The PDK used here is ASAP7 with modified .lib files: the timing, capacitance and power values were changed, while the .lef, .gds and wire RC files are unchanged. All results below are for the modified .lib, and differ from what the original PDK gives.

### src/rtl/fetch_ctrl.sv
// Program counter and control-flow stage: PC, branch-target table, carry flag
// and a start/run/done sequencer for the 8-bit datapath.
module fetch_ctrl #(
  parameter int unsigned PC_W   = 10,
  parameter int unsigned LUT_AW = 4
) (
  input  logic              clk,
  input  logic              reset,
  input  logic              start,
  input  logic              halt,
  input  logic              stall,
  input  logic              jump_en,
  input  logic              branch_en,
  input  logic              branch_flag,
  input  logic [LUT_AW-1:0] tgt_idx,
  input  logic              lut_we,
  input  logic [LUT_AW-1:0] lut_waddr,
  input  logic [PC_W-1:0]   lut_wdata,
  input  logic              carry_we,
  input  logic              carry_d,
  output logic              carry_q,
  output logic [PC_W-1:0]   pc,
  output logic              running,
  output logic              done
);

  localparam int unsigned   DEPTH  = 1 << LUT_AW;
  localparam logic [PC_W-1:0] PC_MAX = '1;

  typedef enum logic [1:0] {
    S_IDLE,
    S_RUN,
    S_DONE
  } state_t;

  state_t          state;
  state_t          state_next;
  logic [PC_W-1:0] pc_next;
  logic            carry_next;
  logic [PC_W-1:0] tgt_c;
  logic [PC_W-1:0] lut_mem [DEPTH];

  // Table read sees pre-write contents, so a same-index write lands next cycle.
  assign tgt_c = lut_mem[tgt_idx];

  always_comb begin
    state_next = state;
    pc_next    = pc;
    carry_next = carry_q;

    if (carry_we && !stall) begin
      carry_next = carry_d;
    end

    case (state)
      S_IDLE, S_DONE: begin
        if (start) begin
          state_next = S_RUN;
          pc_next    = '0;
        end
      end
      S_RUN: begin
        if (!stall) begin
          if (halt) begin
            state_next = S_DONE;
          end else if (jump_en || (branch_en && branch_flag)) begin
            pc_next = tgt_c;
          end else if (pc == PC_MAX) begin
            // Runaway end: stop rather than wrap back to 0.
            state_next = S_DONE;
          end else begin
            pc_next = pc + PC_W'(1);
          end
        end
      end
      default: begin
        state_next = S_IDLE;
      end
    endcase
  end

  always_ff @(posedge clk) begin
    if (reset) begin
      state   <= S_IDLE;
      pc      <= '0;
      carry_q <= 1'b0;
      running <= 1'b0;
      done    <= 1'b0;
      for (int i = 0; i < int'(DEPTH); i++) begin
        lut_mem[i] <= '0;
      end
    end else begin
      state   <= state_next;
      pc      <= pc_next;
      carry_q <= carry_next;
      running <= (state_next == S_RUN);
      done    <= (state_next == S_DONE);
      if (lut_we) begin
        lut_mem[lut_waddr] <= lut_wdata;
      end
    end
  end

endmodule

### config.mk
export PLATFORM = asap7
export DESIGN_NAME = fetch_ctrl
export DESIGN_NICKNAME = d
export VERILOG_FILES = /design/src/rtl/fetch_ctrl.sv
export SDC_FILE = /design/constraint.sdc
export NUM_CORES = 1
export LEC_CHECK = 0
export ABC_CLOCK_PERIOD_IN_PS = 470
export BUFFER_PORTS_ARGS = -buffer_cell BUFx2_ASAP7_75t_R
export CAP_MARGIN = 15
export CORE_MARGIN = 1
export CORE_UTILIZATION = 55
export CORNER = TC
export CTS_CLUSTER_DIAMETER = 50
export DETAILED_ROUTE_END_ITERATION = 8
export PLACE_DENSITY = 0.75
export SYNTH_ARGS = -nofsm -noshare
export SYNTH_HDL_FRONTEND = slang
export SYNTH_SLANG_ARGS = --single-unit
export TC_NLDM_LIB_FILES = /design/modified/asap7sc7p5t_AO_RVT_TT_nldm_211120.lib /design/modified/asap7sc7p5t_INVBUF_RVT_TT_nldm_220122.lib /design/modified/asap7sc7p5t_OA_RVT_TT_nldm_211120.lib /design/modified/asap7sc7p5t_SIMPLE_RVT_TT_nldm_211120.lib /design/modified/asap7sc7p5t_SEQ_RVT_TT_nldm_220123.lib
### constraint.sdc
# times in ps, capacitances in fF
create_clock -name clk -period 470 [get_ports clk]
set_input_delay 23.5 -clock clk [delete_from_list [all_inputs] [get_ports clk]]
set_output_delay 23.5 -clock clk [all_outputs]
set_load 1 [all_outputs]
### asap7_excerpts/config.mk
# Some lines of asap7/config.mk
# The design's config.mk overrides what is set with ?=.
export DONT_USE_CELLS          = *x1p*_ASAP7* *xp*_ASAP7*
export DONT_USE_CELLS          += SDF* ICG*
export MIN_ROUTING_LAYER       ?= M2
export MIN_CLK_ROUTING_LAYER   ?= M4
export MAX_ROUTING_LAYER       ?= M7
### asap7_excerpts/tech.lef
# Some lines of asap7/lef/asap7_tech_1x_201209.lef
LAYER M2
  TYPE ROUTING ;
  DIRECTION HORIZONTAL ;
  WIDTH 0.018 ;
  PITCH 0.045 0.036 ;
END M2
LAYER M3
  TYPE ROUTING ;
  DIRECTION VERTICAL ;
  PITCH 0.036 ;
  WIDTH 0.018 ;
END M3
LAYER M4
  TYPE ROUTING ;
  DIRECTION HORIZONTAL ;
  PITCH 0.048 ;
  WIDTH 0.024 ;
END M4
LAYER M5
  TYPE ROUTING ;
  DIRECTION VERTICAL ;
  PITCH 0.048 ;
  WIDTH 0.024 ;
END M5
LAYER M6
  TYPE ROUTING ;
  DIRECTION HORIZONTAL ;
  PITCH 0.064 ;
  WIDTH 0.032 ;
END M6
LAYER M7
  TYPE ROUTING ;
  DIRECTION VERTICAL ;
  PITCH 0.064 ;
  WIDTH 0.032 ;
  TYPE ROUTING ;
  DIRECTION VERTICAL ;
END M7
# Some lines of asap7/lef/asap7sc7p5t_28_R_1x_220121a.lef
SITE asap7sc7p5t
  CLASS CORE ;
  SIZE 0.054 BY 0.270 ;
END asap7sc7p5t
### asap7_excerpts/setRC.tcl
# Some lines of asap7/setRC.tcl
# kohm/um and fF/um, for estimates until the routed wires are extracted.
set_layer_rc -layer M2 -resistance 4.62311E-02 -capacitance 1.84542E-01
set_layer_rc -layer M3 -resistance 3.63251E-02 -capacitance 1.53955E-01
set_layer_rc -layer M4 -resistance 2.03083E-02 -capacitance 1.89434E-01
set_layer_rc -layer M5 -resistance 1.93005E-02 -capacitance 1.71593E-01
set_layer_rc -layer M6 -resistance 1.18619E-02 -capacitance 1.76146E-01
set_layer_rc -layer M7 -resistance 1.25311E-02 -capacitance 1.47030E-01
set_wire_rc -signal -resistance 3.23151E-02 -capacitance 1.73323E-01
set_wire_rc -clock -resistance 5.13971E-02 -capacitance 1.44549E-01
### asap7_excerpts/modified/cells.lib
/* modified .lib: these are not the original PDK's values */
/* Excerpt of the modified library that the flow read. It holds, for a selection of cell families,
   the type with the most instances after synthesis (run 1). Some cells of the worst setup path
   after layout (run 1) are included. Delay tables are given for some arcs of that path, cut to the
   rows and columns near its slews and loads. Where several tables fit an arc's edges, the slowest
   sets its delay; tables that set no delay on this path are left out. Further tables are examples,
   with their first few index points only. All files have the units and conditions of the first.
   Other cells, attributes and tables are omitted. */
/* /design/modified/asap7sc7p5t_AO_RVT_TT_nldm_211120.lib (modified) */
library (asap7sc7p5t_AO_RVT_TT_nldm_211120) {
  delay_model : table_lookup;
  capacitive_load_unit (1,ff);
  leakage_power_unit : "1pW";
  time_unit : "1ps";
  voltage_unit : "1V";
  input_threshold_pct_fall : 50;
  input_threshold_pct_rise : 50;
  nom_voltage : 0.7;
  output_threshold_pct_fall : 50;
  output_threshold_pct_rise : 50;
  slew_lower_threshold_pct_fall : 10;
  slew_lower_threshold_pct_rise : 10;
  slew_upper_threshold_pct_fall : 90;
  slew_upper_threshold_pct_rise : 90;
  lu_table_template (delay_template_7x7_x1) {
    variable_1 : input_net_transition;
    variable_2 : total_output_net_capacitance;
  }
  cell (AO21x1_ASAP7_75t_R) {
    area : 0.08748;
    leakage_power () {
      value : 209.906;
    }
    pin (Y) {
      direction : output;
      function : "(A1 * A2) + (B)";
      timing () {
        related_pin : "A1";
        timing_sense : positive_unate;
        timing_type : combinational;
        cell_rise (delay_template_7x7_x1) {
          index_1 ("5, 10, 20");
          index_2 ("0.72, 1.44, 2.88");
          values ( \
            "12.1165, 14.4947, 18.816", \
            "12.9216, 15.2986, 19.616", \
            "14.4005, 16.78, 21.1062" \
          );
        }
      }
    }
    pin (A1) {
      direction : input;
      capacitance : 0.4337;
    }
    pin (A2) {
      direction : input;
      capacitance : 0.444616;
    }
    pin (B) {
      direction : input;
      capacitance : 0.445175;
    }
  }
}
/* /design/modified/asap7sc7p5t_INVBUF_RVT_TT_nldm_220122.lib (modified) */
library (asap7sc7p5t_INVBUF_RVT_TT_nldm_211120) {
  lu_table_template (delay_template_7x7_x1) {
    variable_1 : input_net_transition;
    variable_2 : total_output_net_capacitance;
  }
  power_lut_template (power_template_7x7_x1) {
    variable_1 : input_transition_time;
    variable_2 : total_output_net_capacitance;
  }
  cell (BUFx24_ASAP7_75t_R) {
    area : 0.4374;
    pin (Y) {
      direction : output;
      function : "A";
      timing () {
        related_pin : "A";
        timing_sense : positive_unate;
        timing_type : combinational;
        cell_fall (delay_template_7x7_x1) {
          index_1 ("20, 40, 80");
          index_2 ("23.04, 46.08, 92.16, 184.32");
          values ( \
            "17.1989, 19.8898, 24.5582, 33.1641", \
            "20.9994, 23.6952, 28.3696, 36.9461", \
            "27.0126, 29.8082, 34.5407, 43.2127" \
          );
        }
      }
    }
    pin (A) {
      direction : input;
      capacitance : 2.42077;
    }
  }
  cell (BUFx2_ASAP7_75t_R) {
    area : 0.0729;
    leakage_power () {
      value : 117.326;
    }
    pin (Y) {
      direction : output;
      function : "A";
      internal_power () {
        related_pin : "A";
        rise_power (power_template_7x7_x1) {
          index_1 ("5, 10");
          index_2 ("1.44, 2.88");
          values ( \
            "0.227669, 0.238556", \
            "0.222894, 0.232877" \
          );
        }
      }
    }
    pin (A) {
      direction : input;
      capacitance : 0.550307;
    }
  }
  cell (INVx1_ASAP7_75t_R) {
    area : 0.04374;
    leakage_power () {
      value : 66.5064;
    }
    pin (Y) {
      direction : output;
      function : "!A";
      timing () {
        related_pin : "A";
        timing_sense : negative_unate;
        timing_type : combinational;
        cell_rise (delay_template_7x7_x1) {
          index_1 ("5, 10, 20");
          index_2 ("0.72, 1.44, 2.88");
          values ( \
            "4.00615, 5.70792, 9.03379", \
            "5.04563, 6.73722, 10.0415", \
            "6.72406, 8.85579, 12.2755" \
          );
        }
      }
    }
    pin (A) {
      direction : input;
      capacitance : 0.570334;
    }
  }
}
/* /design/modified/asap7sc7p5t_OA_RVT_TT_nldm_211120.lib (modified) */
library (asap7sc7p5t_OA_RVT_TT_nldm_211120) {
  lu_table_template (delay_template_7x7_x1) {
    variable_1 : input_net_transition;
    variable_2 : total_output_net_capacitance;
  }
  power_lut_template (power_template_7x7_x1) {
    variable_1 : input_transition_time;
    variable_2 : total_output_net_capacitance;
  }
  cell (OA21x2_ASAP7_75t_R) {
    area : 0.10206;
    leakage_power () {
      value : 284.515;
    }
    pin (Y) {
      direction : output;
      function : "(A1 * B) + (A2 * B)";
      timing () {
        related_pin : "B";
        timing_sense : positive_unate;
        timing_type : combinational;
        when : "(A1 * !A2)";
        cell_rise (delay_template_7x7_x1) {
          index_1 ("20, 40, 80");
          index_2 ("1.44, 2.88");
          values ( \
            "19.4289, 22.2549", \
            "22.5573, 25.4176", \
            "27.2524, 30.1905" \
          );
        }
      }
      internal_power () {
        related_pin : "B";
        when : "(!A1 * A2)";
        rise_power (power_template_7x7_x1) {
          index_1 ("5, 10, 20");
          index_2 ("1.44, 2.88");
          values ( \
            "0.245434, 0.257294", \
            "0.240201, 0.251704", \
            "0.234288, 0.239614" \
          );
        }
      }
    }
    pin (A1) {
      direction : input;
      capacitance : 0.593512;
    }
    pin (A2) {
      direction : input;
      capacitance : 0.625833;
    }
    pin (B) {
      direction : input;
      capacitance : 0.61274;
    }
  }
}
/* /design/modified/asap7sc7p5t_SIMPLE_RVT_TT_nldm_211120.lib (modified) */
library (asap7sc7p5t_SIMPLE_RVT_TT_nldm_211120) {
  lu_table_template (delay_template_7x7_x1) {
    variable_1 : input_net_transition;
    variable_2 : total_output_net_capacitance;
  }
  cell (AND2x2_ASAP7_75t_R) {
    area : 0.08748;
    leakage_power () {
      value : 146.79;
    }
    pin (Y) {
      direction : output;
      function : "(A * B)";
      timing () {
        related_pin : "A";
        timing_sense : positive_unate;
        timing_type : combinational;
        cell_rise (delay_template_7x7_x1) {
          index_1 ("5, 10");
          index_2 ("1.44, 2.88");
          values ( \
            "10.3994, 12.3171", \
            "11.0477, 12.9596" \
          );
        }
      }
    }
    pin (A) {
      direction : input;
      capacitance : 0.473659;
    }
    pin (B) {
      direction : input;
      capacitance : 0.515796;
    }
  }
  cell (NAND2x1_ASAP7_75t_R) {
    area : 0.08748;
    leakage_power () {
      value : 72.9884;
    }
    pin (Y) {
      direction : output;
      function : "(!A) + (!B)";
      timing () {
        related_pin : "A";
        timing_sense : negative_unate;
        timing_type : combinational;
        cell_rise (delay_template_7x7_x1) {
          index_1 ("5, 10, 20");
          index_2 ("0.72, 1.44");
          values ( \
            "6.74512, 8.67185", \
            "7.86013, 9.8501", \
            "10.238, 12.1904" \
          );
        }
      }
    }
    pin (A) {
      direction : input;
      capacitance : 1.11891;
    }
    pin (B) {
      direction : input;
      capacitance : 1.11907;
    }
  }
  cell (NOR2x1_ASAP7_75t_R) {
    area : 0.08748;
    leakage_power () {
      value : 105.861;
    }
    pin (Y) {
      direction : output;
      function : "(!A * !B)";
      timing () {
        related_pin : "A";
        timing_sense : negative_unate;
        timing_type : combinational;
        cell_rise (delay_template_7x7_x1) {
          index_1 ("5, 10");
          index_2 ("0.72, 1.44, 2.88");
          values ( \
            "8.73638, 11.3774, 16.5801", \
            "10.1517, 12.8136, 18.0434" \
          );
        }
      }
    }
    pin (A) {
      direction : input;
      capacitance : 1.09148;
    }
    pin (B) {
      direction : input;
      capacitance : 1.10873;
    }
  }
  cell (OR2x2_ASAP7_75t_R) {
    area : 0.08748;
    leakage_power () {
      value : 249.309;
    }
    pin (Y) {
      direction : output;
      function : "(A) + (B)";
    }
    pin (A) {
      direction : input;
      capacitance : 0.557389;
    }
    pin (B) {
      direction : input;
      capacitance : 0.57284;
    }
  }
  cell (OR3x1_ASAP7_75t_R) {
    area : 0.08748;
    pin (Y) {
      direction : output;
      function : "(A) + (B) + (C)";
      timing () {
        related_pin : "C";
        timing_sense : positive_unate;
        timing_type : combinational;
        cell_fall (delay_template_7x7_x1) {
          index_1 ("20, 40");
          index_2 ("23.04, 46.08");
          values ( \
            "78.5188, 133.02", \
            "81.26, 135.757" \
          );
        }
      }
    }
    pin (A) {
      direction : input;
      capacitance : 0.65066;
    }
    pin (B) {
      direction : input;
      capacitance : 0.608368;
    }
    pin (C) {
      direction : input;
      capacitance : 0.608683;
    }
  }
  cell (OR4x1_ASAP7_75t_R) {
    area : 0.10206;
    pin (Y) {
      direction : output;
      function : "(A) + (B) + (C) + (D)";
      timing () {
        related_pin : "B";
        timing_sense : positive_unate;
        timing_type : combinational;
        cell_fall (delay_template_7x7_x1) {
          index_1 ("160, 320");
          index_2 ("1.44, 2.88, 5.76");
          values ( \
            "47.5108, 52.6951, 61.0754", \
            "60.7456, 66.2267, 74.8841" \
          );
        }
      }
    }
    pin (A) {
      direction : input;
      capacitance : 0.655793;
    }
    pin (B) {
      direction : input;
      capacitance : 0.60704;
    }
    pin (C) {
      direction : input;
      capacitance : 0.602555;
    }
    pin (D) {
      direction : input;
      capacitance : 0.623955;
    }
  }
  cell (XNOR2x2_ASAP7_75t_R) {
    area : 0.16038;
    leakage_power () {
      value : 224.71;
    }
    pin (Y) {
      direction : output;
      function : "(A * B) + (!A * !B)";
      timing () {
        related_pin : "A";
        timing_sense : positive_unate;
        timing_type : combinational;
        when : "B";
        cell_rise (delay_template_7x7_x1) {
          index_1 ("5, 10");
          index_2 ("1.44, 2.88");
          values ( \
            "16.5346, 19.3251", \
            "17.4064, 20.1965" \
          );
        }
      }
    }
    pin (A) {
      direction : input;
      capacitance : 0.943475;
    }
    pin (B) {
      direction : input;
      capacitance : 0.912138;
    }
  }
}
/* /design/modified/asap7sc7p5t_SEQ_RVT_TT_nldm_220123.lib (modified) */
library (asap7sc7p5t_SEQ_RVT_TT_nldm_220123) {
  lu_table_template (delay_template_7x7) {
    variable_1 : input_net_transition;
    variable_2 : total_output_net_capacitance;
  }
  power_lut_template (passive_power_template_7x1) {
    variable_1 : input_transition_time;
  }
  cell (DFFHQNx1_ASAP7_75t_R) {
    area : 0.2916;
    leakage_power () {
      value : 190.682;
    }
    pin (QN) {
      direction : output;
      function : "IQN";
      timing () {
        related_pin : "CLK";
        timing_sense : non_unate;
        timing_type : rising_edge;
        cell_rise (delay_template_7x7) {
          index_1 ("5, 10, 20");
          index_2 ("0.72, 1.44");
          values ( \
            "29.0691, 32.0903", \
            "30.139, 33.1636", \
            "32.1592, 35.1846" \
          );
        }
      }
    }
    pin (CLK) {
      direction : input;
      capacitance : 0.351305;
      internal_power () {
        when : "(!D * !QN)";
        fall_power (passive_power_template_7x1) {
          index_1 ("5, 10, 20");
          values ( \
            "0.602529, 0.598925, 0.592731" \
          );
        }
      }
    }
    pin (D) {
      direction : input;
      capacitance : 0.413528;
    }
    ff (IQN,IQNN) {
      clocked_on : "CLK";
      next_state : "!D";
    }
  }
}
The following results are with the modified .lib, not the original.
# The excerpt's cells in the synthesized netlist (run 1)
[synth_cells_by_type]
columns = ["cell", "count", "total_area_um2"]
rows = [
  ["DFFHQNx1", 173, 50.447],
  ["OA21x2", 165, 16.840],
  ["BUFx2", 90, 6.561],
  ["AND2x2", 58, 5.074],
  ["AO21x1", 57, 4.986],
  ["INVx1", 36, 1.575],
  ["OR2x2", 26, 2.274],
  ["NAND2x1", 24, 2.100],
  ["OR3x1", 19, 1.662],
  ["OR4x1", 12, 1.225],
  ["NOR2x1", 8, 0.700],
  ["XNOR2x2", 2, 0.321],
  ["other types (16)", 258, 30.705],
  ["all cells", 928, 124.469],
]

# Cell delays on the worst setup path of the routed design (run 1)
# Extracted parasitics: loads include the wires, and delays are computed at the effective capacitance, not at the whole load.
[layout_path_start]
path_type = "input-to-reg"
port_arrival_ps = 23.5
[layout_path_arcs]
columns = ["cell", "arc", "edges", "input_wire_delay_ps", "input_transition_ps", "fanout", "output_load_fF", "cell_delay_ps", "out_arrival_ps"]
rows = [
  ["BUFx2", "A to Y", "fall to fall", 0.0, 0.1, 1, 0.88, 8.1, 31.7],
  ["BUFx3", "A to Y", "fall to fall", 0.1, 4.0, 16, 19.37, 15.5, 47.3],
  ["BUFx24", "A to Y", "fall to fall", 6.0, 33.7, 62, 72.30, 18.6, 71.8],
  ["OR4x1", "B to Y", "fall to fall", 52.4, 165.9, 4, 3.08, 53.6, 177.8],
  ["OR3x1", "C to Y", "fall to fall", 0.3, 24.6, 20, 24.33, 78.1, 256.3],
  ["OAI21x1", "B to Y", "fall to rise", 7.8, 136.2, 1, 0.68, 16.8, 280.9],
  ["OA21x2", "B to Y", "rise to rise", 0.1, 23.2, 1, 0.47, 18.0, 299.0],
]
[layout_capture]
arrival_time_ps = 299.1
t_required_ps = 498.4
path_slack_ps = 199.3

The following results are with the modified .lib, not the original.
==> impl_metrics.yaml, run 1 <==
outcome:
  status: "complete, no violations"
timing:
  worst_clock_skew_ps: 3.655
  fin_crit_ps: 270.7
  fin_tns_setup_ps: 0
  tightestPinTransition_ps: 190.0
  slew_violations: 0
  rsz0062_at_grt: "false"
  hold_violations: 0
  fin_ws_ps: 199.3
  setup_viol: 0
  max_freq_ghz: 3.695
  whs_ps: 5.012
  final.period_utilization_pct: 57.59
  maxSlewHeadroom_pct: 40.64
synthesis:
  yosysSeqAreaShare_pct: 40.53
  synth_xor_xnor_area_share_pct: 0.2577
  synth_area_um2: 124.5
  synth_comb_area_leader: "compound AO/OA/AOI/OAI gates"
  ys_types: 28
  yosysWarnings: 1
  synth_top_area_share_pct: 40.53
  synth-adder-area-share_pct: 0
  yosys.area_share.simple_pct: 11.71
  yosys.area.top_type: "DFFHQNx1"
  synth_compound_area_share_pct: 40.80
  synth_area_per_cell_um2: 0.1341
  synthTopCellsByArea: "DFFHQNx1 (41%), OAI21x1 (15%), OA21x2 (14%)"
  synth_ff_type: "DFFHQNx1"
  ys_seq_elements: 173
  synthCells: 928
  async_flop_share_pct: 0
  syn-num-nets: 957
finish:
  num-nets-final: 932
  syn2layout_area_growth_pct: 5.634
  final_cells: 1026
  drive_gt1_share_pct: 40.39
  diodes: 0
power_and_ir_drop:
  powerDensity_nw_per_um2: 8150
  p_total_uw: 1072
  ir_drop_uv: 2775
  leakage_uw: 0.1622
placed_design:
  place_worst_setup_slack_ps: 199.7
  portBuffers: 41
  gp_congestion: 0.5665
  placed_cells: 991
  hpwlAfterDp_um: 1536
clock_tree:
  clk_latency_ps: 43
  cts_buffer_depth: 2
  cts_made_buffers: 17
  clkTransAtPathRegs_ps: 8
  cts_htree_levels: 4
  clock_sinks: 173
  cts_tree: "built"
  root_buffer: "BUFx4"
grt:
  grt_use_m3_pct: 19.51
  grt_pass1_vias: 7184
  grt_usage_pct: 10.29
  use_m4_pct: 2.602
  overflow: 0
  grt_pass1_wl_um: 3755
  busiest_layer: "M2"
  grt_util_m2_pct: 26.47
  grt_max_degree: 86
route:
  dr.first_iter.drc_count: 192
  num_vias: 8486
  firstDrtPassIters: 4
  drc: 0
  ant_nets: 0
  wl_per_cell_um: 2.366
  routed_wl_um: 2428
  via_per_inst: 8.271
setup_path:
  cp-end-kind: "flip-flop"
  crit_required_ps: 498
  cp-start-kind: "input port"
  rr_startpoint: "pc[0]$_SDFFE_PP0P_"
  r2r_slack_ps: 229
  path_max_fanout: 62
  cp_data_arrival_time_ps: 299
  critical_path_class: "input port to flip-flop"
  reg2reg_to: "pc[3]$_SDFFE_PP0P_"
  ff2ff_path_depth: 5
worst_hold_path:
  whs_path_depth: 2
  hold_path_class: "input port to flip-flop"
  hp-start: "carry_d"
  hold_end: "carry_q$_SDFFE_PP0P_"
die:
  chipWidth_um: 17.04
  die_h_um: 17.04
  start_util_pct: 55.83
  pin_count: 42
  core_um2: 222.9
  dieArea_um2: 290.5
  row_count: 55
job:
  maxCapViolCount: 0
==> cells in the mapped netlist (6+ instances only) <==
| master | count |
|---|---|
| AO22x1 | 20 |
| BUFx2 | 90 |
| NOR2x1 | 8 |
| OR3x1 | 19 |
| AO21x1 | 57 |
| DFFHQNx1 | 173 |
| OAI21x1 | 157 |
| AND3x1 | 6 |
| AO221x1 | 9 |
| OR2x2 | 26 |
| AO32x1 | 6 |
| OA21x2 | 165 |
| OR4x1 | 12 |
| AND2x2 | 58 |
| INVx1 | 36 |
| AOI21x1 | 8 |
| NAND2x1 | 24 |
| OA211x2 | 38 |
==> worst max path at each step <==
stage / from / to / slack (ps)
after floorplan: pc[3]$_SDFFE_PP0P_ / pc[6]$_SDFFE_PP0P_ / 255
after global placement: reset / lut_mem[2][2]$_SDFFCE_PN0P_ / 195
after detailed placement: tgt_idx[0] / pc[9]$_SDFFE_PP0P_ / 200
after CTS: pc[0]$_SDFFE_PP0P_ / pc[3]$_SDFFE_PP0P_ / 231
after global routing: pc[0]$_SDFFE_PP0P_ / pc[3]$_SDFFE_PP0P_ / 224
final: reset / lut_mem[4][1]$_SDFFCE_PN0P_ / 199
==> kinds of logic after synthesis <==
group	after synthesis
AO/OA/AOI/OAI	464
XOR/XNOR	2
buffers and inverters	128
flip-flops	173
AND/OR/NAND/NOR	161
==> sequential cells by signal, indices dropped and copies added (netlist names) <==
register  flops
lut_mem     160
pc           10
carry_q       1
done          1
state         1
==> final cells by class <==
cell class                      count  area [um2]
Sequential cell                   173       50.45
Fill cell                        1152       91.45
Timing Repair Buffer               48       3.980
Tap cell                          110       3.208
Multi-Input combinational cell    627       65.68
Clock inverter                     11       1.793
Inverter                           36       1.575
Clock buffer                       21       4.797
==> where the power goes <==
group / internal, uW / switching (uW) / total [uW]
Sequential: 481 / 7.40 / 489
Combinational: 64.5 / 55.7 / 120
Clock: 303 / 159 / 463
==> cells in the final DEF, fill, tap and decap left out, types with 2 or more instances in the layout <==
cell type and count:
DFFHQNx1 173, NOR3x1 2, INVx5 3, BUFx10 16, OA211x2 38, AOI21x1 8
BUFx3 3, OR5x1 2, AND4x1 2, OR2x2 26, AO221x1 9, INVx3 2
OR3x1 19, OR4x1 12, CKINVDCx5p33 2, AND3x1 6, AO21x1 57, BUFx24 4
AO32x1 6, AOI211x1 2, NAND2x1 24, AND2x2 58, AO22x1 20, OA21x2 165
NOR2x1 8, BUFx2 43, OAI21x1 157, XNOR2x2 2, OAI22x1 2, INVx1 36
==> worst max-delay path: stages <==
cell     delay, ps
BUFx2            8
BUFx3           16
BUFx24          19
OR4x1           54
OR3x1           78
OAI21x1         17
OA21x2          18
==> per-stage QoR <==
stage	cell area [um2]	util, %
final	131.5	58.98
after global routing	131.5	58.98
after floorplan	124.5	-
after detailed placement	124.7	55.93
after CTS	131.4	58.95
after global placement	124.2	55.73
==> routing by layer <==
metal  vias to the layer above  part of all wire [%]  wire length (um)
M7                           -                     0                 0
M6                           0                     0                 0
M5                           2                   1.3                32
M4                          27                   9.8               237
M3                         452                    47              1134
M2                        4768                    42              1022
M1                        3237                     -                 -
==> what timing repair did <==
| item | in CTS | in global routing |
|---|---|---|
| setup buffers | 0 | 0 |
| hold buffers | 2 | 1 |
| resized for setup | 0 | 0 |
| endpoints found under the hold margin | 1 | 1 |
(Power assumes the default switching activity.)
==> run 2: changes to the inputs <==
--- a/config.mk
+++ b/config.mk
@@ -5,7 +5,7 @@
 export SDC_FILE = /design/constraint.sdc
 export NUM_CORES = 1
 export LEC_CHECK = 0
-export ABC_CLOCK_PERIOD_IN_PS = 470
+export ABC_CLOCK_PERIOD_IN_PS = 268
 export BUFFER_PORTS_ARGS = -buffer_cell BUFx2_ASAP7_75t_R
 export CAP_MARGIN = 15
 export CORE_MARGIN = 1
==> constraint.sdc (replaced) <==
# times in ps, capacitances in fF
create_clock -name clk -period 268 [get_ports clk]
set_input_delay 13.4 -clock clk [delete_from_list [all_inputs] [get_ports clk]]
set_output_delay 13.4 -clock clk [all_outputs]
set_load 1 [all_outputs]
The following results are with the modified .lib, not the original.
==> impl_metrics.yaml, run 2 (synthesis results as in run 1) <==
timing:
  fin_crit_ps: 225.7
  setup_viol: 0
  fin_tns_setup_ps: 0
  slew_violations: 0
  maxSlewHeadroom_pct: 42.24
  rsz0062_at_grt: "false"
  worst_clock_skew_ps: 4.215
  hold_violations: 0
  max_freq_ghz: 4.430
  final.period_utilization_pct: 84.23
  tightestPinTransition_ps: 184.8
route:
  num_vias: 8613
  wl_m2_um: 1030
  firstDrtPassIters: 6
  dr.first_iter.drc_count: 239
  drc: 0
  dr_wl_m3_um: 1176
  routed.top_layer: "M5"
  m4_length_um: 225
  wl_per_cell_um: 2.335
  routed_wl_um: 2461
  via_per_inst: 8.172
  ant_nets: 0
setup_path:
  crit_required_ps: 300
  reg2reg_to: "pc[6]$_SDFFE_PP0P_"
  critical_path_class: "flip-flop to flip-flop"
  ff2ff_path_depth: 7
  crit_end: "pc[6]$_SDFFE_PP0P_"
  cp-start-kind: "flip-flop"
  path_max_fanout: 7
  cp-startpoint: "pc[0]$_SDFFE_PP0P_"
  r2r_slack_ps: 42
  cp_data_arrival_time_ps: 258
  cp-end-kind: "flip-flop"
  rr_startpoint: "pc[0]$_SDFFE_PP0P_"
power_and_ir_drop:
  powerDensity_nw_per_um2: 13660
  ir_drop_uv: 4730
  leakage_uw: 0.1646
worst_hold_path:
  hp-start: "lut_wdata[6]"
  hold_path_class: "input port to flip-flop"
grt:
  grt_pass1_vias: 7556
  grt_max_degree: 91
  grt_pass1_wl_um: 3867
  grt_usage_pct: 10.49
  overflow: 0
finish:
  syn2layout_area_growth_pct: 6.396
  ff_latch_area_um2: 50.45
  largest_reg_flops: 160
  multi_input_area_um2: 65.68
  final_cells: 1054
  drive_gt1_share_pct: 42.16
  mostFrequentLayoutCell: "DFFHQNx1"
  num-nets-final: 960
  n_fill_cell: 1139
  reg_top3: "lut_mem (160), pc (10)"
  top_register: "lut_mem"
  mostFrequentLayoutCells: "DFFHQNx1 (173), OA21x2 (165), OAI21x1 (157)"
  design_area_um2: 132.4
  diodes: 0
die:
  die_h_um: 17.04
  start_util_pct: 55.83
  core_um2: 222.9
  row_count: 55
  dieArea_um2: 290.5
  chipWidth_um: 17.04
  pin_count: 42
clock_tree:
  cts_buffer_depth: 2
  clk_latency_ps: 43
  clock_sinks: 173
  post-cts-setup-buffers: 0
  clkTransAtPathRegs_ps: 8
  cts_made_buffers: 17
  cts_htree_levels: 4
  root_buffer: "BUFx4"
  cts_tree: "built"
placed_design:
  gp_congestion: 0.5608
  hpwlAfterDp_um: 1573
  placed_cells: 1013
  portBuffers: 41
  place_area_um2: 126.4
outcome:
  status: "complete, no violations"
job:
  maxCapViolCount: 0
## run 2: critical path: stages (launching register included)
cell	delay, ps
DFFHQNx1	29
BUFx3	13
OR5x1	37
OR5x1	47
OA21x2	28
NOR3x1	26
AO21x1	17
AO221x1	18
## run 2: worst min-delay path by stage
stage,cells after the start,slack [ps],to
detailed placement,3,31,done$_SDFF_PP0_
CTS,2,0.2,lut_mem[11][9]$_SDFFCE_PN0P_
global placement,3,31,done$_SDFF_PP0_
global route,2,0.6,lut_mem[3][3]$_SDFFCE_PN0P_
floorplan,2,22,done$_SDFF_PP0_
finish,2,2,lut_mem[14][6]$_SDFFCE_PN0P_
## run 2: metrics by stage
stage                     utilization (%)  hold slack, ps  setup WS [ps]  power (uW)
after floorplan                         -           21.66          53.47        1054
after CTS                           59.34          0.1787          43.08        1811
after global placement              56.71           31.02          45.87        1081
after detailed placement            56.71           30.84          43.19        1082
final                               59.40           1.554          42.26        1810
after global routing                59.40          0.6096          36.12        1838
## run 2: cell type report
cell class / count / share of cell area (%)
clock inverters: 9 / 0.6275
well taps: 110 / 2.422
clock buffers: 23 / 3.413
repair buffers: 76 / 4.657
multi-input cells: 627 / 49.60
inverters: 36 / 1.189
flip-flops and latches: 173 / 38.09
## run 2: routing by layer
metal / vias to the layer above / track usage, %
M1: 3293 / -
M2: 4871 / 26.75
M3: 421 / 20.64
M4: 28 / 2.123
M5: 0 / 1.603
M6: 0 / 0
M7: - / 0
## run 2: power by group
group	total, uW	switching [uW]	internal [uW]
logic	214	99.1	115
clock network	739	263	475
registers	857	12.5	844
total	1810	375	1430
## run 2: what timing repair did
action / in CTS / in global routing
resized for setup: 0 / 0
endpoints found under the hold margin: 5 / 2
hold buffers: 7 / 2
==> run 3: changes to the inputs <==
--- a/config.mk
+++ b/config.mk
@@ -5,7 +5,7 @@
 export SDC_FILE = /design/constraint.sdc
 export NUM_CORES = 1
 export LEC_CHECK = 0
-export ABC_CLOCK_PERIOD_IN_PS = 268
+export ABC_CLOCK_PERIOD_IN_PS = 230
 export BUFFER_PORTS_ARGS = -buffer_cell BUFx2_ASAP7_75t_R
 export CAP_MARGIN = 15
 export CORE_MARGIN = 1
==> constraint.sdc (replaced) <==
# times in ps, capacitances in fF
create_clock -name clk -period 230 [get_ports clk]
set_input_delay 11.5 -clock clk [delete_from_list [all_inputs] [get_ports clk]]
set_output_delay 11.5 -clock clk [all_outputs]
set_load 1 [all_outputs]
The following results are with the modified .lib, not the original.
==> impl_metrics.yaml, run 3 (synthesis results as in run 1) <==
route:
  via_per_inst: 7.976
  drc: 0
  num_vias: 8526
  ant_nets: 0
  wl_per_cell_um: 2.298
  dr.first_iter.drc_count: 175
  firstDrtPassIters: 3
  routed_wl_um: 2457
setup_path:
  cp_slowest_cell: "OR5x1"
  cpMostUsedCell: "OR5x1"
  crit_chain: "OR5x1, OR5x1, OA21x2, NOR3x1, AO21x1, AO221x1"
  crit_required_ps: 264
  cp_data_arrival_time_ps: 256
  critical_path_class: "flip-flop to flip-flop"
  path_max_fanout: 7
  slowest_delay_ps: 46
  cp-startpoint: "pc[3]$_SDFFE_PP0P_"
  cp-start-kind: "flip-flop"
  cp-end-kind: "flip-flop"
  rr_startpoint: "pc[3]$_SDFFE_PP0P_"
timing:
  final.period_utilization_pct: 96.42
  setup_viol: 0
  maxSlewHeadroom_pct: 31.02
  slew_violations: 0
  fin_tns_setup_ps: 0
  rsz0062_at_grt: "false"
  hold_violations: 0
  fin_crit_ps: 221.8
  worst_clock_skew_ps: 4.075
  tightestPinTransition_ps: 220.7
  fin_ws_ps: 8.223
  max_freq_ghz: 4.509
job:
  maxCapViolCount: 0
finish:
  mostFrequentLayoutCells: "DFFHQNx1 (173), OA21x2 (165), OAI21x1 (157)"
  num-nets-final: 975
  final_cells: 1069
  multi_input_area_um2: 65.68
  mostFrequentLayoutCell: "DFFHQNx1"
  diodes: 0
  largest_reg_flops: 160
  reg_top3: "lut_mem (160), pc (10)"
  top_register: "lut_mem"
  drive_gt1_share_pct: 43.07
  n_fill_cell: 1155
  syn2layout_area_growth_pct: 8.762
  ff_latch_area_um2: 50.45
clock_tree:
  cts_tree: "built"
  cts_made_buffers: 17
  cts_htree_levels: 4
  clock_sinks: 173
  clkTransAtPathRegs_ps: 8
  post_cts_resized: 0
  clk_latency_ps: 44
  root_buffer: "BUFx4"
  cts_buffer_depth: 2
worst_hold_path:
  hold_path_class: "input port to flip-flop"
  hp-start: "lut_wdata[7]"
grt:
  grt_pass1_vias: 7440
  grt_pass1_wl_um: 3864
  overflow: 0
  grt_max_degree: 99
  grt_usage_pct: 10.56
outcome:
  status: "complete, no violations"
placed_design:
  portBuffers: 41
  gp_congestion: 0.5591
  hpwlAfterDp_um: 1635
  place_worst_setup_slack_ps: 12.19
  placed_cells: 1020
power_and_ir_drop:
  p_total_uw: 2387
  leakage_uw: 0.1683
  powerDensity_nw_per_um2: 17630
  ir_drop_uv: 7755
die:
  start_util_pct: 55.83
  core_um2: 222.9
  row_count: 55
  die_h_um: 17.04
  chipWidth_um: 17.04
  dieArea_um2: 290.5
  pin_count: 42
## run 3: changes by cell type in the layout (fill, tap and decap cells not counted), sizes merged
cell  delta
BUF     +20
INV      -5
## run 3: worst paths after layout
kind                                        to  slack (ps)  depth (start not counted)
setup / recovery            pc[6]$_SDFFE_PP0P_           8                          6
hold reg to reg             pc[9]$_SDFFE_PP0P_          36                          1
hold / removal    lut_mem[15][7]$_SDFFCE_PN0P_         0.4                          2
setup reg to reg            pc[6]$_SDFFE_PP0P_           8                          6
## run 3: cell type report
type / instances / share of cell area [%]
Multi-Input combinational cell: 627 / 48.52
Sequential cell: 173 / 37.26
Timing Repair Buffer: 91 / 5.439
Clock buffer: 28 / 4.987
Tap cell: 110 / 2.369
Inverter: 36 / 1.163
Clock inverter: 4 / 0.2585
## run 3: per-layer routing
metal  global-route usage, %  routed length, um
M7                         0                  0
M6                         0                  0
M5                     1.674                 27
M4                     3.164                249
M3                     20.59               1180
M2                     26.15               1000
## run 3: repair_timing
action                                 4_1_cts  5_1_grt
endpoints found under the hold margin       40       10
setup buffers                                0        0
hold buffers                                15        2
setup endpoints to repair                    0        0
## run 3: critical path: cells and delay by family (launching register included)
kind | cells | cell delay (ps)
flip-flops | 1 | 35
AO/OA/AOI/OAI | 3 | 63
AND/OR/NAND/NOR | 3 | 112
## run 3: per-stage QoR
step                      hold WS [ps]  cell area (um2)  utilization, %
after floorplan                  19.76            124.5               -
after global placement           29.07            127.0           56.99
after detailed placement         29.24            127.0           56.99
after CTS                       0.1094            135.2           60.66
after global routing            0.4820            135.4           60.73
final                           0.4483            135.4           60.73
## run 3: where the power goes
group	switching [uW]	internal, uW
logic	115	138
registers	14.7	984
clock network	304	831
total	434	1950
